The PDK used here is ASAP7 with modified .lib files: the timing, capacitance and power values were changed, while the .lef, .gds and wire RC files are unchanged. All results below are for the modified .lib, and differ from what the original PDK gives.

## config.mk

```make
export PLATFORM = asap7
export DESIGN_NAME = rtc_bcd_alarm
export DESIGN_NICKNAME = d
export VERILOG_FILES = /design/src/rtl/rtc_pkg.sv /design/src/rtl/bcd_to_seg7.sv /design/src/rtl/rtc_bcd_alarm.sv
export SDC_FILE = /design/constraint.sdc
export NUM_CORES = 1
export LEC_CHECK = 0
export ABC_AREA = 1
export BC_NLDM_LIB_FILES = /design/modified/asap7sc7p5t_AO_RVT_FF_nldm_211120.lib /design/modified/asap7sc7p5t_INVBUF_RVT_FF_nldm_220122.lib /design/modified/asap7sc7p5t_OA_RVT_FF_nldm_211120.lib /design/modified/asap7sc7p5t_SIMPLE_RVT_FF_nldm_211120.lib /design/modified/asap7sc7p5t_SEQ_RVT_FF_nldm_220123.lib
export BUFFER_PORTS_ARGS = -buffer_cell BUFx4_ASAP7_75t_R
export CORE_MARGIN = 1.2
export CORE_UTILIZATION = 53
export CORNER = BC
export DETAILED_ROUTE_END_ITERATION = 7
export PLACE_DENSITY = 0.84
export RECOVER_POWER = 100
export REMOVE_ABC_BUFFERS = 1
export SYNTH_ARGS = -nofsm -noshare
export SYNTH_HDL_FRONTEND = slang
export SYNTH_SLANG_ARGS = --single-unit
export TNS_END_PERCENT = 100
```

## constraint.sdc

```tcl
# times in ps, capacitances in fF
create_clock -name clk -period 280 [get_ports clk]
set_input_delay 56 -clock clk [delete_from_list [all_inputs] [get_ports clk]]
set_output_delay 56 -clock clk [all_outputs]
set_load 2 [all_outputs]
```

## src/rtl/rtc_pkg.sv

```systemverilog
// Shared types and constants for the BCD real-time clock.
// Latency: n/a (package only).
// Backpressure: n/a (package only).
package rtc_pkg;

  // One BCD digit, 0..9 in normal use.
  typedef logic [3:0] bcd_t;

  // Seven-segment patterns in active-high form, bit 6 = a ... bit 0 = g.
  localparam logic [6:0] SEG_0     = 7'b1111110;
  localparam logic [6:0] SEG_1     = 7'b0110000;
  localparam logic [6:0] SEG_2     = 7'b1101101;
  localparam logic [6:0] SEG_3     = 7'b1111001;
  localparam logic [6:0] SEG_4     = 7'b0110011;
  localparam logic [6:0] SEG_5     = 7'b1011011;
  localparam logic [6:0] SEG_6     = 7'b1011111;
  localparam logic [6:0] SEG_7     = 7'b1110000;
  localparam logic [6:0] SEG_8     = 7'b1111111;
  localparam logic [6:0] SEG_9     = 7'b1110011;
  localparam logic [6:0] SEG_BLANK = 7'b0000000;

  // Largest legal two-digit BCD values for hours and for minutes/seconds.
  localparam logic [7:0] BCD_HH_MAX = 8'h23;
  localparam logic [7:0] BCD_MS_MAX = 8'h59;

  // True when both nibbles are decimal digits and the value does not exceed
  // the limit; BCD with valid nibbles orders the same as plain binary.
  function automatic logic bcd_ok(input logic [7:0] value, input logic [7:0] limit);
    return (value[7:4] <= 4'd9) && (value[3:0] <= 4'd9) && (value <= limit);
  endfunction

endpackage

```

## src/rtl/bcd_to_seg7.sv

```systemverilog
// Converts one BCD digit to a seven-segment pattern with optional blanking.
// Latency: purely combinational, zero cycles.
// Backpressure: none; output always follows the inputs.
module bcd_to_seg7
  import rtc_pkg::*;
#(
  parameter bit ACTIVE_LOW = 1'b0
) (
  input  bcd_t       digit,
  input  logic       blank,
  output logic [6:0] seg
);

  logic [6:0] pattern;

  // Look up the active-high pattern; codes above 9 never occur but show blank.
  always_comb begin
    pattern = SEG_BLANK;
    if (!blank) begin
      case (digit)
        4'd0:    pattern = SEG_0;
        4'd1:    pattern = SEG_1;
        4'd2:    pattern = SEG_2;
        4'd3:    pattern = SEG_3;
        4'd4:    pattern = SEG_4;
        4'd5:    pattern = SEG_5;
        4'd6:    pattern = SEG_6;
        4'd7:    pattern = SEG_7;
        4'd8:    pattern = SEG_8;
        4'd9:    pattern = SEG_9;
        default: pattern = SEG_BLANK;
      endcase
    end
  end

  assign seg = ACTIVE_LOW ? ~pattern : pattern;

endmodule

```

## src/rtl/rtc_bcd_alarm.sv

```systemverilog
// BCD real-time clock with 1 Hz prescaler, validated time set, 12/24h display and one-shot alarm.
// Latency: segments/pm combinational from time registers; tick_sec/alarm_irq/set_err one cycle after the edge.
// Backpressure: none; set_valid is sampled every edge and the clock free-runs.
module rtc_bcd_alarm
  import rtc_pkg::*;
#(
  parameter int CLK_HZ         = 100_000_000,
  parameter bit SEG_ACTIVE_LOW = 1'b0
) (
  input  logic       clk,
  input  logic       rstn,
  input  logic       set_valid,
  input  logic [7:0] set_hh,
  input  logic [7:0] set_mm,
  input  logic [7:0] set_ss,
  input  logic       mode_12h,
  input  logic       alarm_en,
  input  logic [7:0] alarm_hh,
  input  logic [7:0] alarm_mm,
  output logic [6:0] hrm,
  output logic [6:0] hrl,
  output logic [6:0] min_m,
  output logic [6:0] min_l,
  output logic [6:0] sec_m,
  output logic [6:0] sec_l,
  output logic       pm,
  output logic       tick_sec,
  output logic       alarm_irq,
  output logic       set_err
);

  // A 1 Hz prescaler with CLK_HZ=1 still needs a one-bit register.
  localparam int             PW       = (CLK_HZ > 1) ? $clog2(CLK_HZ) : 1;
  localparam logic [PW-1:0]  PCNT_MAX = PW'(CLK_HZ - 1);

  logic [PW-1:0] pcnt;
  bcd_t hr_t, hr_u, mn_t, mn_u, sc_t, sc_u;
  bcd_t n_hr_t, n_hr_u, n_mn_t, n_mn_u, n_sc_t, n_sc_u;

  logic advance;
  logic set_ok;
  logic alarm_ok;
  logic alarm_hit;

  assign advance  = (pcnt == PCNT_MAX);
  assign set_ok   = bcd_ok(set_hh, BCD_HH_MAX) && bcd_ok(set_mm, BCD_MS_MAX) &&
                    bcd_ok(set_ss, BCD_MS_MAX);
  assign alarm_ok = bcd_ok(alarm_hh, BCD_HH_MAX) && bcd_ok(alarm_mm, BCD_MS_MAX);

  // Time one second ahead of the current registers, with the full carry chain.
  always_comb begin
    logic sc_carry;
    logic mn_carry;
    n_hr_t   = hr_t;
    n_hr_u   = hr_u;
    n_mn_t   = mn_t;
    n_mn_u   = mn_u;
    n_sc_t   = sc_t;
    n_sc_u   = sc_u;
    sc_carry = 1'b0;
    mn_carry = 1'b0;

    if (sc_u != 4'd9) begin
      n_sc_u = sc_u + 4'd1;
    end else begin
      n_sc_u = 4'd0;
      if (sc_t != 4'd5) begin
        n_sc_t = sc_t + 4'd1;
      end else begin
        n_sc_t   = 4'd0;
        sc_carry = 1'b1;
      end
    end

    if (sc_carry) begin
      if (mn_u != 4'd9) begin
        n_mn_u = mn_u + 4'd1;
      end else begin
        n_mn_u = 4'd0;
        if (mn_t != 4'd5) begin
          n_mn_t = mn_t + 4'd1;
        end else begin
          n_mn_t   = 4'd0;
          mn_carry = 1'b1;
        end
      end
    end

    if (mn_carry) begin
      if ({hr_t, hr_u} == BCD_HH_MAX) begin
        n_hr_t = 4'd0;
        n_hr_u = 4'd0;
      end else if (hr_u == 4'd9) begin
        n_hr_t = hr_t + 4'd1;
        n_hr_u = 4'd0;
      end else begin
        n_hr_u = hr_u + 4'd1;
      end
    end
  end

  // The alarm compares against the time the advance is about to load.
  assign alarm_hit = alarm_en && alarm_ok &&
                     ({n_hr_t, n_hr_u} == alarm_hh) &&
                     ({n_mn_t, n_mn_u} == alarm_mm) &&
                     (n_sc_t == 4'd0) && (n_sc_u == 4'd0);

  // Prescaler, time registers and the one-cycle status pulses; a set wins over an advance.
  always_ff @(posedge clk or negedge rstn) begin
    if (!rstn) begin
      pcnt      <= '0;
      hr_t      <= 4'd0;
      hr_u      <= 4'd0;
      mn_t      <= 4'd0;
      mn_u      <= 4'd0;
      sc_t      <= 4'd0;
      sc_u      <= 4'd0;
      tick_sec  <= 1'b0;
      alarm_irq <= 1'b0;
      set_err   <= 1'b0;
    end else begin
      tick_sec  <= 1'b0;
      alarm_irq <= 1'b0;
      set_err   <= 1'b0;
      if (set_valid) begin
        if (set_ok) begin
          pcnt <= '0;
          hr_t <= set_hh[7:4];
          hr_u <= set_hh[3:0];
          mn_t <= set_mm[7:4];
          mn_u <= set_mm[3:0];
          sc_t <= set_ss[7:4];
          sc_u <= set_ss[3:0];
        end else begin
          // A rejected command freezes both the time and the prescaler.
          set_err <= 1'b1;
        end
      end else if (advance) begin
        pcnt      <= '0;
        hr_t      <= n_hr_t;
        hr_u      <= n_hr_u;
        mn_t      <= n_mn_t;
        mn_u      <= n_mn_u;
        sc_t      <= n_sc_t;
        sc_u      <= n_sc_u;
        tick_sec  <= 1'b1;
        alarm_irq <= alarm_hit;
      end else begin
        pcnt <= pcnt + PW'(1);
      end
    end
  end

  bcd_t disp_hr_t;
  bcd_t disp_hr_u;
  logic blank_hr_t;

  // Map the 24h hour to the displayed hour and pm flag; blank a leading zero in 12h mode.
  always_comb begin
    logic [7:0] hour;
    hour       = {hr_t, hr_u};
    disp_hr_t  = hr_t;
    disp_hr_u  = hr_u;
    pm         = 1'b0;
    blank_hr_t = 1'b0;
    if (mode_12h) begin
      if (hour == 8'h00) begin
        disp_hr_t = 4'd1;
        disp_hr_u = 4'd2;
      end else if (hour >= 8'h13) begin
        if (hour <= 8'h19) begin
          disp_hr_t = 4'd0;
          disp_hr_u = hr_u - 4'd2;
        end else if (hour <= 8'h21) begin
          disp_hr_t = 4'd0;
          disp_hr_u = hr_u + 4'd8;
        end else begin
          disp_hr_t = 4'd1;
          disp_hr_u = hr_u - 4'd2;
        end
      end
      pm         = (hour >= 8'h12);
      blank_hr_t = (disp_hr_t == 4'd0);
    end
  end

  bcd_to_seg7 #(.ACTIVE_LOW(SEG_ACTIVE_LOW)) u_seg_hrm (
    .digit(disp_hr_t), .blank(blank_hr_t), .seg(hrm)
  );
  bcd_to_seg7 #(.ACTIVE_LOW(SEG_ACTIVE_LOW)) u_seg_hrl (
    .digit(disp_hr_u), .blank(1'b0), .seg(hrl)
  );
  bcd_to_seg7 #(.ACTIVE_LOW(SEG_ACTIVE_LOW)) u_seg_min_m (
    .digit(mn_t), .blank(1'b0), .seg(min_m)
  );
  bcd_to_seg7 #(.ACTIVE_LOW(SEG_ACTIVE_LOW)) u_seg_min_l (
    .digit(mn_u), .blank(1'b0), .seg(min_l)
  );
  bcd_to_seg7 #(.ACTIVE_LOW(SEG_ACTIVE_LOW)) u_seg_sec_m (
    .digit(sc_t), .blank(1'b0), .seg(sec_m)
  );
  bcd_to_seg7 #(.ACTIVE_LOW(SEG_ACTIVE_LOW)) u_seg_sec_l (
    .digit(sc_u), .blank(1'b0), .seg(sec_l)
  );

endmodule
```

## asap7_excerpts/config.mk

```make
# Excerpt of asap7/config.mk
# The design's config.mk overrides what is set with ?=.
export DONT_USE_CELLS          = *x1p*_ASAP7* *xp*_ASAP7*
export DONT_USE_CELLS          += SDF* ICG*
export PLACE_DENSITY ?= 0.60
export MIN_ROUTING_LAYER       ?= M2
export MIN_CLK_ROUTING_LAYER   ?= M4
export MAX_ROUTING_LAYER       ?= M7
```

## asap7_excerpts/tech.lef

```lef
# Excerpt of asap7/lef/asap7_tech_1x_201209.lef
LAYER M1
  TYPE ROUTING ;
  DIRECTION VERTICAL ;
  PITCH 0.036 ;
  WIDTH 0.018 ;
END M1
LAYER M2
  TYPE ROUTING ;
  DIRECTION HORIZONTAL ;
  WIDTH 0.018 ;
  PITCH 0.045 0.036 ;
END M2
LAYER M3
  TYPE ROUTING ;
  DIRECTION VERTICAL ;
  PITCH 0.036 ;
  WIDTH 0.018 ;
END M3
LAYER M4
  TYPE ROUTING ;
  DIRECTION HORIZONTAL ;
  PITCH 0.048 ;
  WIDTH 0.024 ;
END M4
LAYER M5
  TYPE ROUTING ;
  DIRECTION VERTICAL ;
  PITCH 0.048 ;
  WIDTH 0.024 ;
END M5
LAYER M6
  TYPE ROUTING ;
  DIRECTION HORIZONTAL ;
  PITCH 0.064 ;
  WIDTH 0.032 ;
END M6
LAYER M7
  TYPE ROUTING ;
  DIRECTION VERTICAL ;
  PITCH 0.064 ;
  WIDTH 0.032 ;
  TYPE ROUTING ;
  DIRECTION VERTICAL ;
END M7
# Excerpt of asap7/lef/asap7sc7p5t_28_R_1x_220121a.lef
SITE asap7sc7p5t
  CLASS CORE ;
  SIZE 0.054 BY 0.270 ;
END asap7sc7p5t
```

## asap7_excerpts/setRC.tcl

```tcl
# Excerpt of asap7/setRC.tcl
# kohm/um and fF/um, for estimates until the routed wires are extracted.
set_layer_rc -layer M2 -resistance 4.62311E-02 -capacitance 1.84542E-01
set_layer_rc -layer M3 -resistance 3.63251E-02 -capacitance 1.53955E-01
set_layer_rc -layer M4 -resistance 2.03083E-02 -capacitance 1.89434E-01
set_layer_rc -layer M5 -resistance 1.93005E-02 -capacitance 1.71593E-01
set_layer_rc -layer M6 -resistance 1.18619E-02 -capacitance 1.76146E-01
set_layer_rc -layer M7 -resistance 1.25311E-02 -capacitance 1.47030E-01
set_wire_rc -signal -resistance 3.23151E-02 -capacitance 1.73323E-01
set_wire_rc -clock -resistance 5.13971E-02 -capacitance 1.44549E-01
```

## asap7_excerpts/modified/cells.lib

```liberty
/* modified .lib: these are not the original PDK's values */
/* Excerpt of the modified library that the flow read. It holds, for a selection of cell families,
   the type with the most instances after synthesis of the first run. Some cells of the worst setup
   path after layout of the first run are included. Some of that path's arcs have their delay table,
   with only the index points near the path's slews and loads. Where several tables fit an arc's
   edges, the slowest sets its delay; tables that set no delay on this path are left out. The other
   tables are samples, cut to their first index points. Units and nominal conditions, the same in
   each file, are given once. Other cells, attributes and tables are omitted. */
/* /design/modified/asap7sc7p5t_AO_RVT_FF_nldm_211120.lib (modified) */
library (asap7sc7p5t_AO_RVT_FF_nldm_211120) {
  delay_model : table_lookup;
  capacitive_load_unit (1,ff);
  leakage_power_unit : "1pW";
  time_unit : "1ps";
  voltage_unit : "1V";
  nom_voltage : 0.77;
  lu_table_template (delay_template_7x7_x1) {
    variable_1 : input_net_transition;
    variable_2 : total_output_net_capacitance;
  }
  cell (AO21x1_ASAP7_75t_R) {
    area : 0.08748;
    leakage_power () {
      value : 134.505;
    }
    pin (Y) {
      direction : output;
      function : "(A1 * A2) + (B)";
    }
    pin (A1) {
      direction : input;
      capacitance : 0.582808;
    }
    pin (A2) {
      direction : input;
      capacitance : 0.596123;
    }
    pin (B) {
      direction : input;
      capacitance : 0.596395;
    }
  }
  cell (AOI21x1_ASAP7_75t_R) {
    area : 0.11664;
    pin (Y) {
      direction : output;
      function : "(!A1 * !B) + (!A2 * !B)";
      timing () {
        related_pin : "B";
        timing_sense : negative_unate;
        timing_type : combinational;
        when : "(A1 * !A2)";
        cell_fall (delay_template_7x7_x1) {
          index_1 ("5, 10, 20");
          index_2 ("1.44, 2.88");
          values ( \
            "7.40664, 10.4501", \
            "9.17792, 12.193", \
            "11.6317, 15.4427" \
          );
        }
      }
    }
    pin (A1) {
      direction : input;
      capacitance : 1.1654;
    }
    pin (A2) {
      direction : input;
      capacitance : 1.02438;
    }
    pin (B) {
      direction : input;
      capacitance : 1.16712;
    }
  }
}
/* /design/modified/asap7sc7p5t_INVBUF_RVT_FF_nldm_220122.lib (modified) */
library (asap7sc7p5t_INVBUF_RVT_FF_nldm_211120) {
  lu_table_template (delay_template_7x7_x1) {
    variable_1 : input_net_transition;
    variable_2 : total_output_net_capacitance;
  }
  cell (BUFx2_ASAP7_75t_R) {
    area : 0.0729;
    leakage_power () {
      value : 118.291;
    }
    pin (Y) {
      direction : output;
      function : "A";
    }
    pin (A) {
      direction : input;
      capacitance : 0.698221;
    }
  }
  cell (BUFx6f_ASAP7_75t_R) {
    area : 0.1458;
    pin (Y) {
      direction : output;
      function : "A";
      timing () {
        related_pin : "A";
        timing_sense : positive_unate;
        timing_type : combinational;
        cell_fall (delay_template_7x7_x1) {
          index_1 ("10, 20");
          index_2 ("2.88, 5.76, 11.52, 23.04");
          values ( \
            "11.7613, 13.186, 15.6156, 19.8854", \
            "14.4677, 15.9145, 18.2996, 22.5671" \
          );
        }
      }
    }
    pin (A) {
      direction : input;
      capacitance : 1.61312;
    }
  }
  cell (INVx1_ASAP7_75t_R) {
    area : 0.04374;
    leakage_power () {
      value : 54.4691;
    }
    pin (Y) {
      direction : output;
      function : "!A";
      timing () {
        related_pin : "A";
        timing_sense : negative_unate;
        timing_type : combinational;
        cell_fall (delay_template_7x7_x1) {
          index_1 ("10, 20");
          index_2 ("0.72, 1.44, 2.88");
          values ( \
            "3.66447, 4.92076, 7.04921", \
            "4.61367, 6.29932, 8.90252" \
          );
        }
      }
    }
    pin (A) {
      direction : input;
      capacitance : 0.840971;
    }
  }
}
/* /design/modified/asap7sc7p5t_OA_RVT_FF_nldm_211120.lib (modified) */
library (asap7sc7p5t_OA_RVT_FF_nldm_211120) {
  lu_table_template (delay_template_7x7_x1) {
    variable_1 : input_net_transition;
    variable_2 : total_output_net_capacitance;
  }
  power_lut_template (power_template_7x7_x1) {
    variable_1 : input_transition_time;
    variable_2 : total_output_net_capacitance;
  }
  cell (OAI21x1_ASAP7_75t_R) {
    area : 0.11664;
    leakage_power () {
      value : 249.999;
    }
    pin (Y) {
      direction : output;
      function : "(!A1 * !A2) + (!B)";
      timing () {
        related_pin : "A1";
        timing_sense : negative_unate;
        timing_type : combinational;
        cell_rise (delay_template_7x7_x1) {
          index_1 ("10, 20");
          index_2 ("0.72, 1.44");
          values ( \
            "5.56901, 6.71939", \
            "7.10156, 8.52445" \
          );
        }
      }
      internal_power () {
        related_pin : "B";
        when : "(!A1 * A2)";
        rise_power (power_template_7x7_x1) {
          index_1 ("5, 10");
          index_2 ("0.72, 1.44");
          values ( \
            "0.546964, 0.55754", \
            "0.534293, 0.540675" \
          );
        }
      }
    }
    pin (A1) {
      direction : input;
      capacitance : 1.35074;
    }
    pin (A2) {
      direction : input;
      capacitance : 1.17602;
    }
    pin (B) {
      direction : input;
      capacitance : 1.50299;
    }
  }
}
/* /design/modified/asap7sc7p5t_SIMPLE_RVT_FF_nldm_211120.lib (modified) */
library (asap7sc7p5t_SIMPLE_RVT_FF_nldm_250407) {
  lu_table_template (delay_template_7x7) {
    variable_1 : input_net_transition;
    variable_2 : total_output_net_capacitance;
  }
  power_lut_template (power_template_7x7) {
    variable_1 : input_transition_time;
    variable_2 : total_output_net_capacitance;
  }
  cell (AND2x2_ASAP7_75t_R) {
    area : 0.08748;
    cell_leakage_power : 118.806;
    leakage_power () {
      value : 118.806;
    }
    pin (Y) {
      direction : output;
      function : "(A * B)";
    }
    pin (A) {
      direction : input;
      capacitance : 0.723875;
    }
    pin (B) {
      direction : input;
      capacitance : 0.738574;
    }
  }
  cell (AND3x1_ASAP7_75t_R) {
    area : 0.08748;
    pin (Y) {
      direction : output;
      function : "(A * B * C)";
      timing () {
        related_pin : "A";
        timing_sense : positive_unate;
        timing_type : combinational;
        cell_fall (delay_template_7x7) {
          index_1 ("5, 10, 20");
          index_2 ("0.72, 1.44, 2.88");
          values ( \
            "9.75108, 11.5719, 14.8858", \
            "11.2743, 13.0945, 16.4244", \
            "13.5629, 15.4494, 18.836" \
          );
        }
      }
    }
    pin (A) {
      direction : input;
      capacitance : 0.836252;
    }
    pin (B) {
      direction : input;
      capacitance : 0.783932;
    }
    pin (C) {
      direction : input;
      capacitance : 0.826134;
    }
  }
  cell (MAJx2_ASAP7_75t_R) {
    area : 0.13122;
    cell_leakage_power : 166.803;
    leakage_power () {
      value : 166.803;
    }
    pin (Y) {
      direction : output;
      function : "(A * B) + (A * C) + (B * C)";
      timing () {
        related_pin : "A";
        timing_sense : positive_unate;
        timing_type : combinational;
        cell_rise (delay_template_7x7) {
          index_1 ("5, 10");
          index_2 ("1.44, 2.88, 5.76");
          values ( \
            "13.5641, 15.6626, 19.2526", \
            "14.743, 16.8383, 20.4195" \
          );
        }
      }
    }
    pin (A) {
      direction : input;
      capacitance : 0.732699;
    }
    pin (B) {
      direction : input;
      capacitance : 1.38828;
    }
    pin (C) {
      direction : input;
      capacitance : 1.19554;
    }
  }
  cell (NAND2x1_ASAP7_75t_R) {
    area : 0.08748;
    cell_leakage_power : 115.376;
    leakage_power () {
      value : 115.376;
    }
    pin (Y) {
      direction : output;
      function : "(!A) + (!B)";
      timing () {
        related_pin : "A";
        timing_sense : negative_unate;
        timing_type : combinational;
        cell_rise (delay_template_7x7) {
          index_1 ("20, 40");
          index_2 ("0.72, 1.44, 2.88");
          values ( \
            "10.3272, 12.3404, 15.7618", \
            "13.8537, 16.441, 20.8989" \
          );
        }
      }
      internal_power () {
        related_pin : "B";
        rise_power (power_template_7x7) {
          index_1 ("5, 10, 20");
          index_2 ("0.72, 1.44, 2.88");
          values ( \
            "0.261582, 0.285994, 0.30833", \
            "0.238578, 0.259758, 0.284393", \
            "0.230446, 0.243116, 0.260114" \
          );
        }
      }
    }
    pin (A) {
      direction : input;
      capacitance : 1.40267;
    }
    pin (B) {
      direction : input;
      capacitance : 1.40471;
    }
  }
  cell (NOR2x1_ASAP7_75t_R) {
    area : 0.08748;
    cell_leakage_power : 74.3141;
    leakage_power () {
      value : 74.3141;
    }
    pin (Y) {
      direction : output;
      function : "(!A * !B)";
      timing () {
        related_pin : "B";
        timing_sense : negative_unate;
        timing_type : combinational;
        cell_fall (delay_template_7x7) {
          index_1 ("10, 20, 40");
          index_2 ("1.44, 2.88");
          values ( \
            "8.6187, 11.9502", \
            "10.8552, 14.8298", \
            "13.7911, 19.007" \
          );
        }
      }
    }
    pin (A) {
      direction : input;
      capacitance : 1.32912;
    }
    pin (B) {
      direction : input;
      capacitance : 1.34711;
    }
  }
  cell (OR3x2_ASAP7_75t_R) {
    area : 0.10206;
    pin (Y) {
      direction : output;
      function : "(A) + (B) + (C)";
      timing () {
        related_pin : "B";
        timing_sense : positive_unate;
        timing_type : combinational;
        cell_fall (delay_template_7x7) {
          index_1 ("5, 10, 20");
          index_2 ("2.88, 5.76");
          values ( \
            "20.6566, 24.2883", \
            "21.4716, 25.1074", \
            "23.194, 26.8319" \
          );
        }
      }
    }
    pin (A) {
      direction : input;
      capacitance : 0.759302;
    }
    pin (B) {
      direction : input;
      capacitance : 0.711235;
    }
    pin (C) {
      direction : input;
      capacitance : 0.746353;
    }
  }
  cell (OR4x1_ASAP7_75t_R) {
    area : 0.10206;
    cell_leakage_power : 96.289;
    leakage_power () {
      value : 96.289;
    }
    pin (Y) {
      direction : output;
      function : "(A) + (B) + (C) + (D)";
    }
    pin (A) {
      direction : input;
      capacitance : 0.762039;
    }
    pin (B) {
      direction : input;
      capacitance : 0.711828;
    }
    pin (C) {
      direction : input;
      capacitance : 0.710307;
    }
    pin (D) {
      direction : input;
      capacitance : 0.731314;
    }
  }
  cell (TIEHIx1_ASAP7_75t_R) {
    area : 0.04374;
    cell_leakage_power : 1.52213;
    leakage_power () {
      value : 1.52213;
    }
    pin (H) {
      direction : output;
      function : "1";
    }
  }
  cell (XOR2x1_ASAP7_75t_R) {
    area : 0.17496;
    pin (Y) {
      direction : output;
      function : "(A * !B) + (!A * B)";
      timing () {
        related_pin : "A";
        timing_sense : positive_unate;
        timing_type : combinational;
        when : "!B";
        cell_fall (delay_template_7x7) {
          index_1 ("5, 10, 20");
          index_2 ("0.72, 1.44, 2.88");
          values ( \
            "13.7077, 14.9257, 16.9487", \
            "14.6644, 15.8785, 17.909", \
            "16.5582, 17.7657, 19.7945" \
          );
        }
      }
    }
    pin (A) {
      direction : input;
      capacitance : 1.59842;
    }
    pin (B) {
      direction : input;
      capacitance : 1.5951;
    }
  }
  cell (XOR2x2_ASAP7_75t_R) {
    area : 0.16038;
    cell_leakage_power : 413.226;
    leakage_power () {
      value : 413.226;
    }
    pin (Y) {
      direction : output;
      function : "(A * !B) + (!A * B)";
    }
    pin (A) {
      direction : input;
      capacitance : 0.936076;
    }
    pin (B) {
      direction : input;
      capacitance : 1.01684;
    }
  }
}
/* /design/modified/asap7sc7p5t_SEQ_RVT_FF_nldm_220123.lib (modified) */
library (asap7sc7p5t_SEQ_RVT_FF_nldm_220123) {
  lu_table_template (delay_template_7x7) {
    variable_1 : input_net_transition;
    variable_2 : total_output_net_capacitance;
  }
  power_lut_template (passive_power_template_7x1) {
    variable_1 : input_transition_time;
  }
  cell (DFFASRHQNx1_ASAP7_75t_R) {
    area : 0.37908;
    leakage_power () {
      value : 310.794;
    }
    pin (QN) {
      direction : output;
      function : "IQN";
      timing () {
        related_pin : "CLK";
        timing_sense : non_unate;
        timing_type : rising_edge;
        cell_fall (delay_template_7x7) {
          index_1 ("20, 40");
          index_2 ("1.44, 2.88, 5.76");
          values ( \
            "45.6694, 52.1211, 61.9446", \
            "49.8991, 56.3414, 66.1729" \
          );
        }
      }
    }
    pin (CLK) {
      direction : input;
      capacitance : 0.578625;
      internal_power () {
        when : "(!D * !RESETN * !SETN * !QN)";
        rise_power (passive_power_template_7x1) {
          index_1 ("5, 10, 20");
          values ( \
            "0.357915, 0.352736, 0.34772" \
          );
        }
      }
    }
    pin (D) {
      direction : input;
      capacitance : 0.716943;
    }
    pin (RESETN) {
      direction : input;
      capacitance : 0.923345;
    }
    pin (SETN) {
      direction : input;
      capacitance : 1.33913;
    }
    ff (IQN,IQNN) {
      clear : "!SETN";
      clocked_on : "CLK";
      next_state : "!D";
      preset : "!RESETN";
    }
  }
}
```

Results with the modified .lib:
Cells and area after synthesis of the first run, for the excerpt's cell types
- instances and area (cell type ; number ; total area (sq um)):
    INVx1 ; 158 ; 6.911
    NAND2x1 ; 96 ; 8.398
    OAI21x1 ; 76 ; 8.865
    AO21x1 ; 69 ; 6.036
    DFFASRHQNx1 ; 54 ; 20.470
    NOR2x1 ; 45 ; 3.937
    OR4x1 ; 31 ; 3.164
    BUFx2 ; 18 ; 1.312
    XOR2x2 ; 16 ; 2.566
    AND2x2 ; 9 ; 0.787
    AND3x1 ; 9 ; 0.787
    BUFx6f ; 3 ; 0.437
    AOI21x1 ; 2 ; 0.233
    XOR2x1 ; 1 ; 0.175
    MAJx2 ; 1 ; 0.131
    OR3x2 ; 1 ; 0.102
    TIEHIx1 ; 1 ; 0.044
    other types (24) ; 140 ; 16.417
    all cells ; 730 ; 80.773

Cell delays on the worst setup path of the routed design of the first run
Loads are pin plus wire capacitance. Wire resistance can move a delay away from a plain table lookup.
- kind: flip-flop to output port
- clock arrival at the launching flip-flop: 41.8 ps
- arc by arc (cell type ; pins ; transitions ; input wire delay (ps) ; slew at the input (ps) ; load capacitance (fF) ; arc delay (ps) ; output arrival (ps)):
    DFFASRHQNx1 ; CLK -> QN ; rise -> fall ; 0.0 ; 21.8 ; 2.42 ; 50.3 ; 92.1
    NAND2x1 ; A -> Y ; fall -> rise ; 0.2 ; 25.4 ; 1.63 ; 13.9 ; 106.2
    INVx1 ; A -> Y ; rise -> fall ; 0.1 ; 15.4 ; 2.35 ; 7.1 ; 113.4
    NAND2x1 ; B -> Y ; fall -> rise ; 0.1 ; 9.6 ; 2.31 ; 10.1 ; 123.7
    NOR2x1 ; B -> Y ; rise -> fall ; 0.2 ; 20.3 ; 1.96 ; 12.2 ; 136.1
    AND3x1 ; A -> Y ; fall -> fall ; 0.1 ; 15.7 ; 0.76 ; 12.6 ; 148.9
    OR3x2 ; B -> Y ; fall -> fall ; 0.1 ; 6.0 ; 3.97 ; 22.0 ; 171.0
    NAND2x2 ; B -> Y ; fall -> rise ; 0.3 ; 13.4 ; 3.52 ; 9.9 ; 181.2
    NAND2x2 ; A -> Y ; rise -> fall ; 0.4 ; 14.0 ; 5.14 ; 9.2 ; 190.7
    OAI21x1 ; A1 -> Y ; fall -> rise ; 0.3 ; 13.3 ; 1.40 ; 7.2 ; 198.2
    AOI21x1 ; B -> Y ; rise -> fall ; 0.1 ; 9.2 ; 1.79 ; 9.6 ; 207.9
    BUFx6f ; A -> Y ; fall -> fall ; 0.2 ; 15.7 ; 10.88 ; 15.8 ; 223.9
    NAND2x2 ; B -> Y ; fall -> rise ; 2.1 ; 14.0 ; 3.71 ; 10.3 ; 236.2
    NAND2x2 ; A -> Y ; rise -> fall ; 0.4 ; 14.4 ; 4.67 ; 8.9 ; 245.5
    XOR2x1 ; A -> Y ; fall -> fall ; 0.2 ; 15.2 ; 1.37 ; 16.7 ; 262.4
    BUFx4f ; A -> Y ; fall -> fall ; 0.1 ; 11.5 ; 2.19 ; 12.6 ; 275.2
- arrival time: 275.4 ps
- data required time: 224.0 ps
- path slack: -51.4 ps

Results with the modified .lib:
==> run metrics, run 1 <==
status finished with violations; failing checks negative setup slack; CTS H-tree depth 2; Clock Latency Late Sink ~43 ps; Sequential Power Share 23.7%; DRC Markers 0; Core ar. around 150 sq um; clk sink count 54; die area between 200 and 250 sq um; YS warnings 1; total wire length about 1.7 mm; Tmin final roughly 330 ps; GR Overflow Total 0; vias in the first global route around 6,200; CTS root buffer BUFx4; final worst slack -51.4 ps; area of the multi-input gates ~50 sq um; Logic pwr share between 60% and 70%; final antenna-violating net count 0; Worst Path Class, Setup flip-flop to primary output; CP arrival 275 ps; final instance area a little under 100 sq um; cts bufs inserted 5; critical path, cell by cell NAND2x1, INVx1, NAND2x1, NOR2x1, AND3x1, OR3x2, NAND2x2, NAND2x2, OAI21x1, AOI21x1, BUFx6f, NAND2x2, NAND2x2, XOR2x1, BUFx4f; max cap viols 0; IR drop worst, VDD 4.18 mV; Fill cells 842; clock share of power 11.8%; WL/cell ~1.8 um; Slowest-stage cell, CP DFFASRHQNx1; top cell type's share of synthesized area between 20% and 30%; clock edge transition at the registers on the reported setup and hold paths approximately 22 ps; Post-synth ARST share 100%; CTS tree built; drt pass-1 iters 3; unrepaired setup endpoints after global routing true; CP peak stage delay just over 50 ps; diode count 0; largest net degree at the start of global routing 55; cell with the most instances after synthesis INVx1; startpoint types flip-flop; CP endpoint kind primary output; RD Place Congestion roughly 0.57; gate count after technology mapping 730; DRT iter0 DRCs 138; Slew Viols, Final 0; Tcrit/Tclk final 118%; Pint between 0.0007 and 0.0008 W; Power Dens Cells approximately 15,000 mW/mm^2; clk_skew around 3.7 ps; GRT Util Overall around a tenth; hold slack approximately 37 ps; Hold Vio Cnt, Final 0; I/O Buffers 90; WP data required 224 ps; clk buf depth 2; number of synthesized register bits between 50 and 60; Core Rows between 40 and 50; pre-CTS setup slack -6.78 ps; Slew @ Worst Pin 187 ps; hold_buf cts 0; Primary FF master, synth DFFASRHQNx1; total net switching power just under 0.0007 W; TNS Setup -545 ps; Avg Inst Size Synth 0.111 sq um; vias 6,681; register area share after synthesis about a quarter; io pins 91; fmax about 3 GHz; Finish-stage setup viols 13; vias per cell between 6 and 7; Final #Nets 940; initial core utilization ~54%; crit-path max FO 6; Hold Crit Class input pin to flip-flop; Post-synth top cells INVx1, NAND2x1, OAI21x1, AO21x1, DFFASRHQNx1; Reg area between 20 and 25 sq um; CP dominant cell by count NAND2x2; Worst slew margin roughly two fifths; Leakage between 90 and 100 nW; Cell variety after synth between 40 and 50; die height 14.7 um; placed inst area 95.7 sq um; global-route wire length before repair between 2 and 3 mm; hpwl dp around 1.4 mm; sw frac approximately 47%; Synth area leaders DFFASRHQNx1, OAI21x1, NAND2x1, INVx1, AO21x1; share of post-route cells with drive strength above 1 between 20% and 30%; width of the die around 15 um; P&R area growth vs syn 21.0%; area leader, netlist DFFASRHQNx1; Post-Syn Area between 80 and 90 sq um
==> state kept, by name, summed over array words and instances, names as in the netlist <==
name,count
pcnt,27
hr_t,4
hr_u,4
mn_t,4
mn_u,4
sc_t,4
sc_u,4
alarm_irq,1
set_err,1
tick_sec,1
==> path summary, 6_finish.rpt <==
check,start,endpoint,slack [ps],cells past startpoint
max,hr_u[3],hrl[6],-51,15
min,set_hh[2],hr_u[2],37,5
max reg2reg,sc_t[0],alarm_irq,12,14
min reg2reg,pcnt[26],pcnt[26],42,1
max in group asynchronous,rstn,hr_t[3],198,1
min in group asynchronous,rstn,pcnt[21],45,1
==> per-layer routing <==
metal / global-route usage, % / wire length [um] / up-vias
M7: 0 / 0 / -
M6: 0 / 0 / 0
M5: 2.74 / 65 / 0
M4: 2.12 / 196 / 65
M3: 21.3 / 894 / 423
M2: 21.6 / 582 / 3558
M1: - / - / 2635
==> repair_timing <==
item,in CTS,in global routing
resized for setup,24,0
endpoints found under the setup margin,13,14
hold endpoints to repair,0,0
pin swaps,24,10
setup buffers,5,4
==> through the flow <==
stage | util [%] | std cells | power (W)
floorplan | - | 749 | 0.000999
global placement | 64.3 | 970 | 0.00125
detailed placement | 64.3 | 970 | 0.00126
CTS | 65.6 | 983 | 0.00145
global route | 65.6 | 986 | 0.00150
finish | 65.6 | 986 | 0.00145
==> worst max-delay path: cells and delay by family (launching register included) <==
family | cells | cell delay [ps]
and+or+nand+nor | 9 | 109
DFF | 1 | 50
AOI/OAI and AO/OA | 2 | 17
buffers and inverters | 3 | 36
xor gates and xnor gates | 1 | 17
==> final cells by class <==
| type | instances | share of cell area [%] |
|---|---|---|
| Timing Repair Buffer | 139 | 14.2 |
| Inverter | 170 | 7.83 |
| Clock buffer | 6 | 0.701 |
| Clock inverter | 2 | 0.179 |
| Tap cell | 90 | 2.69 |
| Multi-Input combinational cell | 471 | 51.0 |
| Sequential cell | 54 | 21.0 |
| Tie cell | 54 | 2.42 |
==> layout by cell type, fill, tap and decap left out, drive strengths merged, types with 17 or more instances in the layout <==
cell,synthesis,routed
XOR2,17,17
TIEHI,1,54
NOR2,46,46
DFFASRHQN,54,54
INV,170,172
AO21,70,70
NAND2,106,106
BUF,34,145
OR4,32,32
OAI21,76,76
==> cell families (layout without fill, tap and decap cells) <==
kind of cell | Yosys count | in the layout | synth area share, %
AO/OA/AOI/OAI | 202 | 202 | 27.0
AND/OR/NAND/NOR | 244 | 244 | 29.5
adder cells (fa/ha/maj) | 1 | 1 | 0.162
flip-flops | 54 | 54 | 25.3
other | 1 | 54 | 0.0542
buffers and inverters | 204 | 317 | 13.2
XOR/XNOR | 24 | 24 | 4.80
==> power by group through the flow <==
stage / Combinational, W / Clock, W / Sequential, W
global route: 0.000974 / 0.000180 / 0.000347
CTS: 0.000935 / 0.000174 / 0.000345
floorplan: 0.000608 / 0 / 0.000391
global placement: 0.000902 / 0 / 0.000351
detailed placement: 0.000910 / 0 / 0.000352
finish: 0.000935 / 0.000171 / 0.000344
Power figures use the tool's default switching activity.
==> run 2: changes to the inputs <==
Settings changed: CELL_PAD_IN_SITES_DETAIL_PLACEMENT set to 1, CELL_PAD_IN_SITES_GLOBAL_PLACEMENT set to 1, CORE_UTILIZATION 53 to 41, PLACE_DENSITY 0.84 to 0.85.
Clock period 280 ps to 300 ps, I/O delays scaled along.
Results with the modified .lib:
==> run 2 against run 1 <==
Effect of this change: the run still ends with negative setup slack unresolved; total power shrank 6.8%; highest routed layer unchanged; utilization shrank 15 points; clock-buffer cell count is the same; hold slack gained 4.8 ps; die area grew 24%; register-to-register slack gained 17 ps; flip-flop and latch count is the same; cell count is the same.
==> run metrics, run 2 (same netlist as run 1, synthesis figures left out) <==
clk_skew about 3.5 ps; P&R area growth vs syn 20.1%; Hold Vio Cnt, Final 0; clock edge transition at the registers on the reported setup and hold paths approximately 23 ps; reg-to-reg startpoint sc_t[0]; die height around 16 um; Top reg by flops pcnt; initial core utilization 41.9%; max cap viols 0; clk buf depth 2; Final #Nets between 900 and 1,000; Slowest-stage cell, CP DFFASRHQNx1; failing checks negative setup slack; HP Start set_hh[2]; diode count 0; fin util a little over 50%; Core ar. between 150 and 200 sq um; final worst slack -38.0 ps; critical path, cell by cell NAND2x1, INVx1, NAND2x1, NOR2x1, AND3x1, OR3x2, NAND2x2, NAND2x2, OAI21x1, AOI21x1, BUFx6f, OAI21x1, INVx2, AND2x2, OAI21x1, INVx2, BUFx4; CP endpoint kind primary output; Hold EP hr_u[2]; die area between 200 and 300 sq um; area of the multi-input gates ~50 sq um; commonest non-fill, non-tap cell in the layout INVx1; fmax between 2 and 3 GHz; DRT iter0 DRCs 133; startpoint types flip-flop; GRT Util Overall roughly 8.8%; highest-count cells in the layout ignoring fill and taps INVx1, NAND2x1, BUFx4; hold slack 41.6 ps; hold depth 5; IR drop worst, VDD roughly 3.6 mV; DRC Markers 0; R2R depth 14; CTS root buffer BUFx4; share of post-route cells with drive strength above 1 between 20% and 30%; WP data required ~240 ps; M3 routed WL 963 um; vias in the first global route approximately 6,400; Worst Path Class, Setup flip-flop to primary output; hold_buf cts 0; Slew Viols, Final 0; WL M2 roughly 740 um; cts bufs inserted 5; worst flop-to-flop path endpoint alarm_irq; status finished with violations; vias 6,676; WL/cell 1.96 um; global-route wire length before repair 3.13 mm; Power Dens Cells about 14,000 mW/mm^2; CTS tree built; unrepaired setup endpoints after global routing true; CTS H-tree depth 2; width of the die approximately 16 um; CP arrival between 200 and 300 ps; final antenna-violating net count 0; Core Rows 51; vias per cell 6.77; Fill cells between 1,000 and 1,500; Tcrit/Tclk final 113%; RD Place Congestion between 0.5 and 0.6; CP dominant cell by count OAI21x1; M4 Wirelength approximately 150 um; Tmin final 338 ps; placed inst area roughly 95 sq um; largest net degree at the start of global routing 55; hpwl dp ~1.5 mm; GR Overflow Total 0; PnR Total Power 0.00135 W; final instance area between 90 and 100 sq um; CP peak stage delay about 50 ps; I/O Buffers 90; crit-path max FO 6; Clock Latency Late Sink 42 ps; Slew @ Worst Pin about 200 ps; total wire length between 1.5 and 2 mm; io pins 91; Worst slew margin between 30% and 40%; Hold Crit Class input pin to flip-flop; clk sink count 54; max FFs per register 27; setup slack, reg-to-reg between 20 and 30 ps; Finish-stage setup viols 13; drt pass-1 iters 4; Leakage ~93 nW; Reg area about 20 sq um
==> run 2: cell count changes in the layout (fill, tap and decap cells not counted), sizes merged <==
cell | before | now
BUF | 145 | 133
==> run 2: worst max-delay path by stage <==
stage | slack [ps] | start | end | cells after the start
6_report | -38 | hr_u[3] | hrl[3] | 17
5_1_grt | -48 | hr_u[3] | hrl[3] | 17
4_1_cts | -40 | hr_u[2] | hrl[3] | 17
3_5_place_dp | -7 | hr_u[3] | hrl[3] | 15
3_3_place_gp | -1 | hr_u[3] | hrl[3] | 15
2_1_floorplan | -11 | hr_u[0] | hrl[3] | 12
==> run 2: metal layers <==
layer,share of wire [%],GRT usage (%),vias to the layer above
M4,7.9,1.56,65
M7,0,0,-
M2,38,20.5,3678
M3,50,18.5,320
M5,3.8,2.20,0
M6,0,0,0
M1,-,-,2613
==> run 2: area by class of cell <==
| type | instances | share of cell area, % |
|---|---|---|
| multi-input cells | 471 | 51.4 |
| flip-flops and latches | 54 | 21.1 |
| repair buffers | 127 | 13.1 |
| inverters | 170 | 7.91 |
| well taps | 102 | 3.07 |
| tie cells | 54 | 2.44 |
| clock buffers | 6 | 0.857 |
| clock inverters | 2 | 0.150 |
==> run 2: repair_timing <==
action	in CTS	in global routing
setup endpoints to repair	13	13
gates resized for setup	19	1
pin swaps	23	14
setup buffers	11	2
==> run 2: report_power, final <==
part,internal (W),switching [W],total [W],leakage (nW)
Clock,0.0000649,0.000110,0.000175,1.12
Combinational,0.000370,0.000480,0.000851,82.1
Sequential,0.000274,0.0000527,0.000326,9.79
==> run 2: critical path, delay by kind of cell, from the launching register on <==
family	cells	cell delay, ps
compound gates	4	32
flops	1	50
buf+inv	5	46
simple gates	8	103
==> run 2: metrics by stage <==
stage | cells | setup slack (ps) | TNS (ps)
5_1_grt | 986 | -48.4 | -465
6_report | 986 | -38.0 | -330
4_1_cts | 986 | -40.0 | -381
3_3_place_gp | 967 | -1.05 | -1.06
3_5_place_dp | 967 | -7.16 | -32.8
2_1_floorplan | 749 | -10.7 | -47.9
==> run 3: changes to the inputs <==
Settings changed: BUFFER_PORTS_ARGS -buffer_cell BUFx4_ASAP7_75t_R to -buffer_cell BUFx3_ASAP7_75t_R.
Results with the modified .lib:
==> run 3 against run 2 <==
Effect of this change: the run still ends with negative setup slack unresolved; utilization shrank 1.2 points; register-to-register slack lost 2 ps; combinational power shrank 3.9%; wire length shrank 0.31%; non-clock buffer count shrank 1; maximum frequency grew 0.51%; clock skew shrank 0.15 ps; die area is the same; critical endpoint is now hrl[0]; largest power group unchanged; highest routed layer unchanged.
==> run metrics, run 3 (same netlist as run 1, synthesis figures left out) <==
highest-count cells in the layout ignoring fill and taps INVx1, NAND2x1, BUFx3; drt pass-1 iters 4; cts bufs inserted 5; vias between 6,000 and 7,000; IR drop worst, VDD about 3.4 mV; TNS Setup -381 ps; Worst slew margin between 40 and 50%; unrepaired setup endpoints after global routing true; CP dominant cell by count NAND2x2; startpoint types flip-flop; GR Overflow Total 0; vias per cell approximately 6.8; Logic pwr share roughly 64%; fmax 2.97 GHz; global-route wire length before repair 3.10 mm; Fill cells around 1,500; pre-CTS setup slack around 5 ps; Sequential Power Share roughly 25%; total net switching power 0.000633 W; Core ar. between 150 and 200 sq um; Finish-stage setup viols 13; die area around 270 sq um; WL/cell 1.96 um; DRC Markers 0; Slew @ Worst Pin about 190 ps; diode count 0; io pins 91; largest net degree at the start of global routing 55; CP peak stage delay between 50 and 60 ps; final worst slack -36.3 ps; Worst Path Class, Setup flip-flop to primary output; Core Rows approximately 50; commonest non-fill, non-tap cell in the layout INVx1; Slowest-stage cell, CP DFFASRHQNx1; Post-Layout Cell Count about 980; max FFs per register 27; max cap viols 0; die height 16.4 um; Tcrit/Tclk final 112%; Buf/Inv on CP 4; DRT iter0 DRCs 169; P&R area growth vs syn 17.1%; clock edge transition at the registers on the reported setup and hold paths approximately 22 ps; Leakage 89.9 nW; CP arrival about 280 ps; Pint ~0.00065 W; clk_skew roughly 3.4 ps; Tmin final between 300 and 400 ps; CTS tree built; critical path, cell by cell NAND2x1, INVx1, NAND2x1, NOR2x1, AND3x1, OR3x2, NAND2x2, NAND2x2, OAI21x1, AOI21x1, BUFx3, NAND2x2, NAND2x2, OAI21x1, INVx2, BUFx6f; I/O Buffers 90; vias in the first global route approximately 6,500; RD Place Congestion ~0.55; GRT Util Overall around 8.7%; CTS H-tree depth 2; total wire length 1.93 mm; final antenna-violating net count 0; failing checks negative setup slack; crit-path max FO 4; Placed Cells incl. Taps 967; Final #Nets just over 900; Hold Vio Cnt, Final 0; hpwl dp between 1.5 and 2 mm; WP data required roughly 240 ps; status finished with violations; clk buf depth 2; hold_buf cts 0; CP endpoint kind primary output; initial core utilization approximately two fifths; CP top delay family simple AND/OR/NAND/NOR gates; sw frac 49.4%; Slew Viols, Final 0; Top reg by flops pcnt; clk sink count 54; CTS root buffer BUFx4; clock share of power a little over a tenth; width of the die about 16 um; Power Dens Cells 13,600 mW/mm^2; PnR Total Power ~0.0013 W; Hold Crit Class input pin to flip-flop; Clock Latency Late Sink just over 40 ps; share of post-route cells with drive strength above 1 between 20% and 30%
==> run 3: cell types whose count changed in the layout (fill, tap and decap cells not counted), moves of 9 or more <==
cell    change
BUFx4      -78
BUFx3      +57
BUFx2      +30
BUFx4f      -9
==> run 3: area by class of cell <==
cell class | instances | area (sq um) | share of cell area (%)
clock inverters | 2 | 0.117 | 0.123
flip-flops and latches | 54 | 20.5 | 21.6
inverters | 170 | 7.65 | 8.09
repair buffers | 126 | 10.7 | 11.4
multi-input cells | 471 | 49.8 | 52.6
well taps | 102 | 2.97 | 3.14
clock buffers | 5 | 0.510 | 0.539
tie cells | 54 | 2.36 | 2.50
==> run 3: worst min-delay path, stage by stage <==
cell and delay [ps]:
BUFx3 10, OA21x2 9, AO22x1 15
==> run 3: final timing paths <==
path                           start        end  slack [ps]  depth (start not counted)
setup / recovery             hr_u[2]     hrl[0]         -36                         16
hold / removal             set_hh[4]    hr_t[0]          38                          3
setup reg to reg             sc_t[0]  alarm_irq          26                         14
hold reg to reg             pcnt[26]   pcnt[26]          43                          1
max in group asynchronous       rstn    hr_t[2]         212                          1
min in group asynchronous       rstn   pcnt[16]          51                          1
==> run 3: routing by layer <==
layer | vias up | GRT usage, % | wire [um]
M3 | 315 | 18.9 | 979
M7 | - | 0 | 0
M4 | 59 | 1.46 | 137
M1 | 2610 | - | -
M5 | 0 | 1.70 | 60
M6 | 0 | 0 | 0
M2 | 3733 | 19.6 | 749
==> run 3: metrics by stage <==
step                      utilization [%]  cell area [sq um]  hold slack (ps)
final                                49.1               94.6             38.4
after global routing                 49.1               94.6             37.6
after detailed placement             48.4               93.3             41.9
after global placement               48.4               93.3             42.0
after floorplan                         -               80.1             40.1
after CTS                            49.2               94.7             36.0
==> run 3: power groups by stage <==
stage	registers [W]	logic, W	clock network [W]
6_report	0.000326	0.000818	0.000139
2_1_floorplan	0.000365	0.000567	0
3_3_place_gp	0.000332	0.000805	0
3_5_place_dp	0.000333	0.000813	0
5_1_grt	0.000329	0.000857	0.000147
4_1_cts	0.000326	0.000833	0.000139
==> run 3: repair_timing <==
item,CTS,global route
hold endpoints to repair,0,0
gates resized for setup,5,5
pin swaps,8,5
endpoints found under the setup margin,13,13
setup buffers,6,6
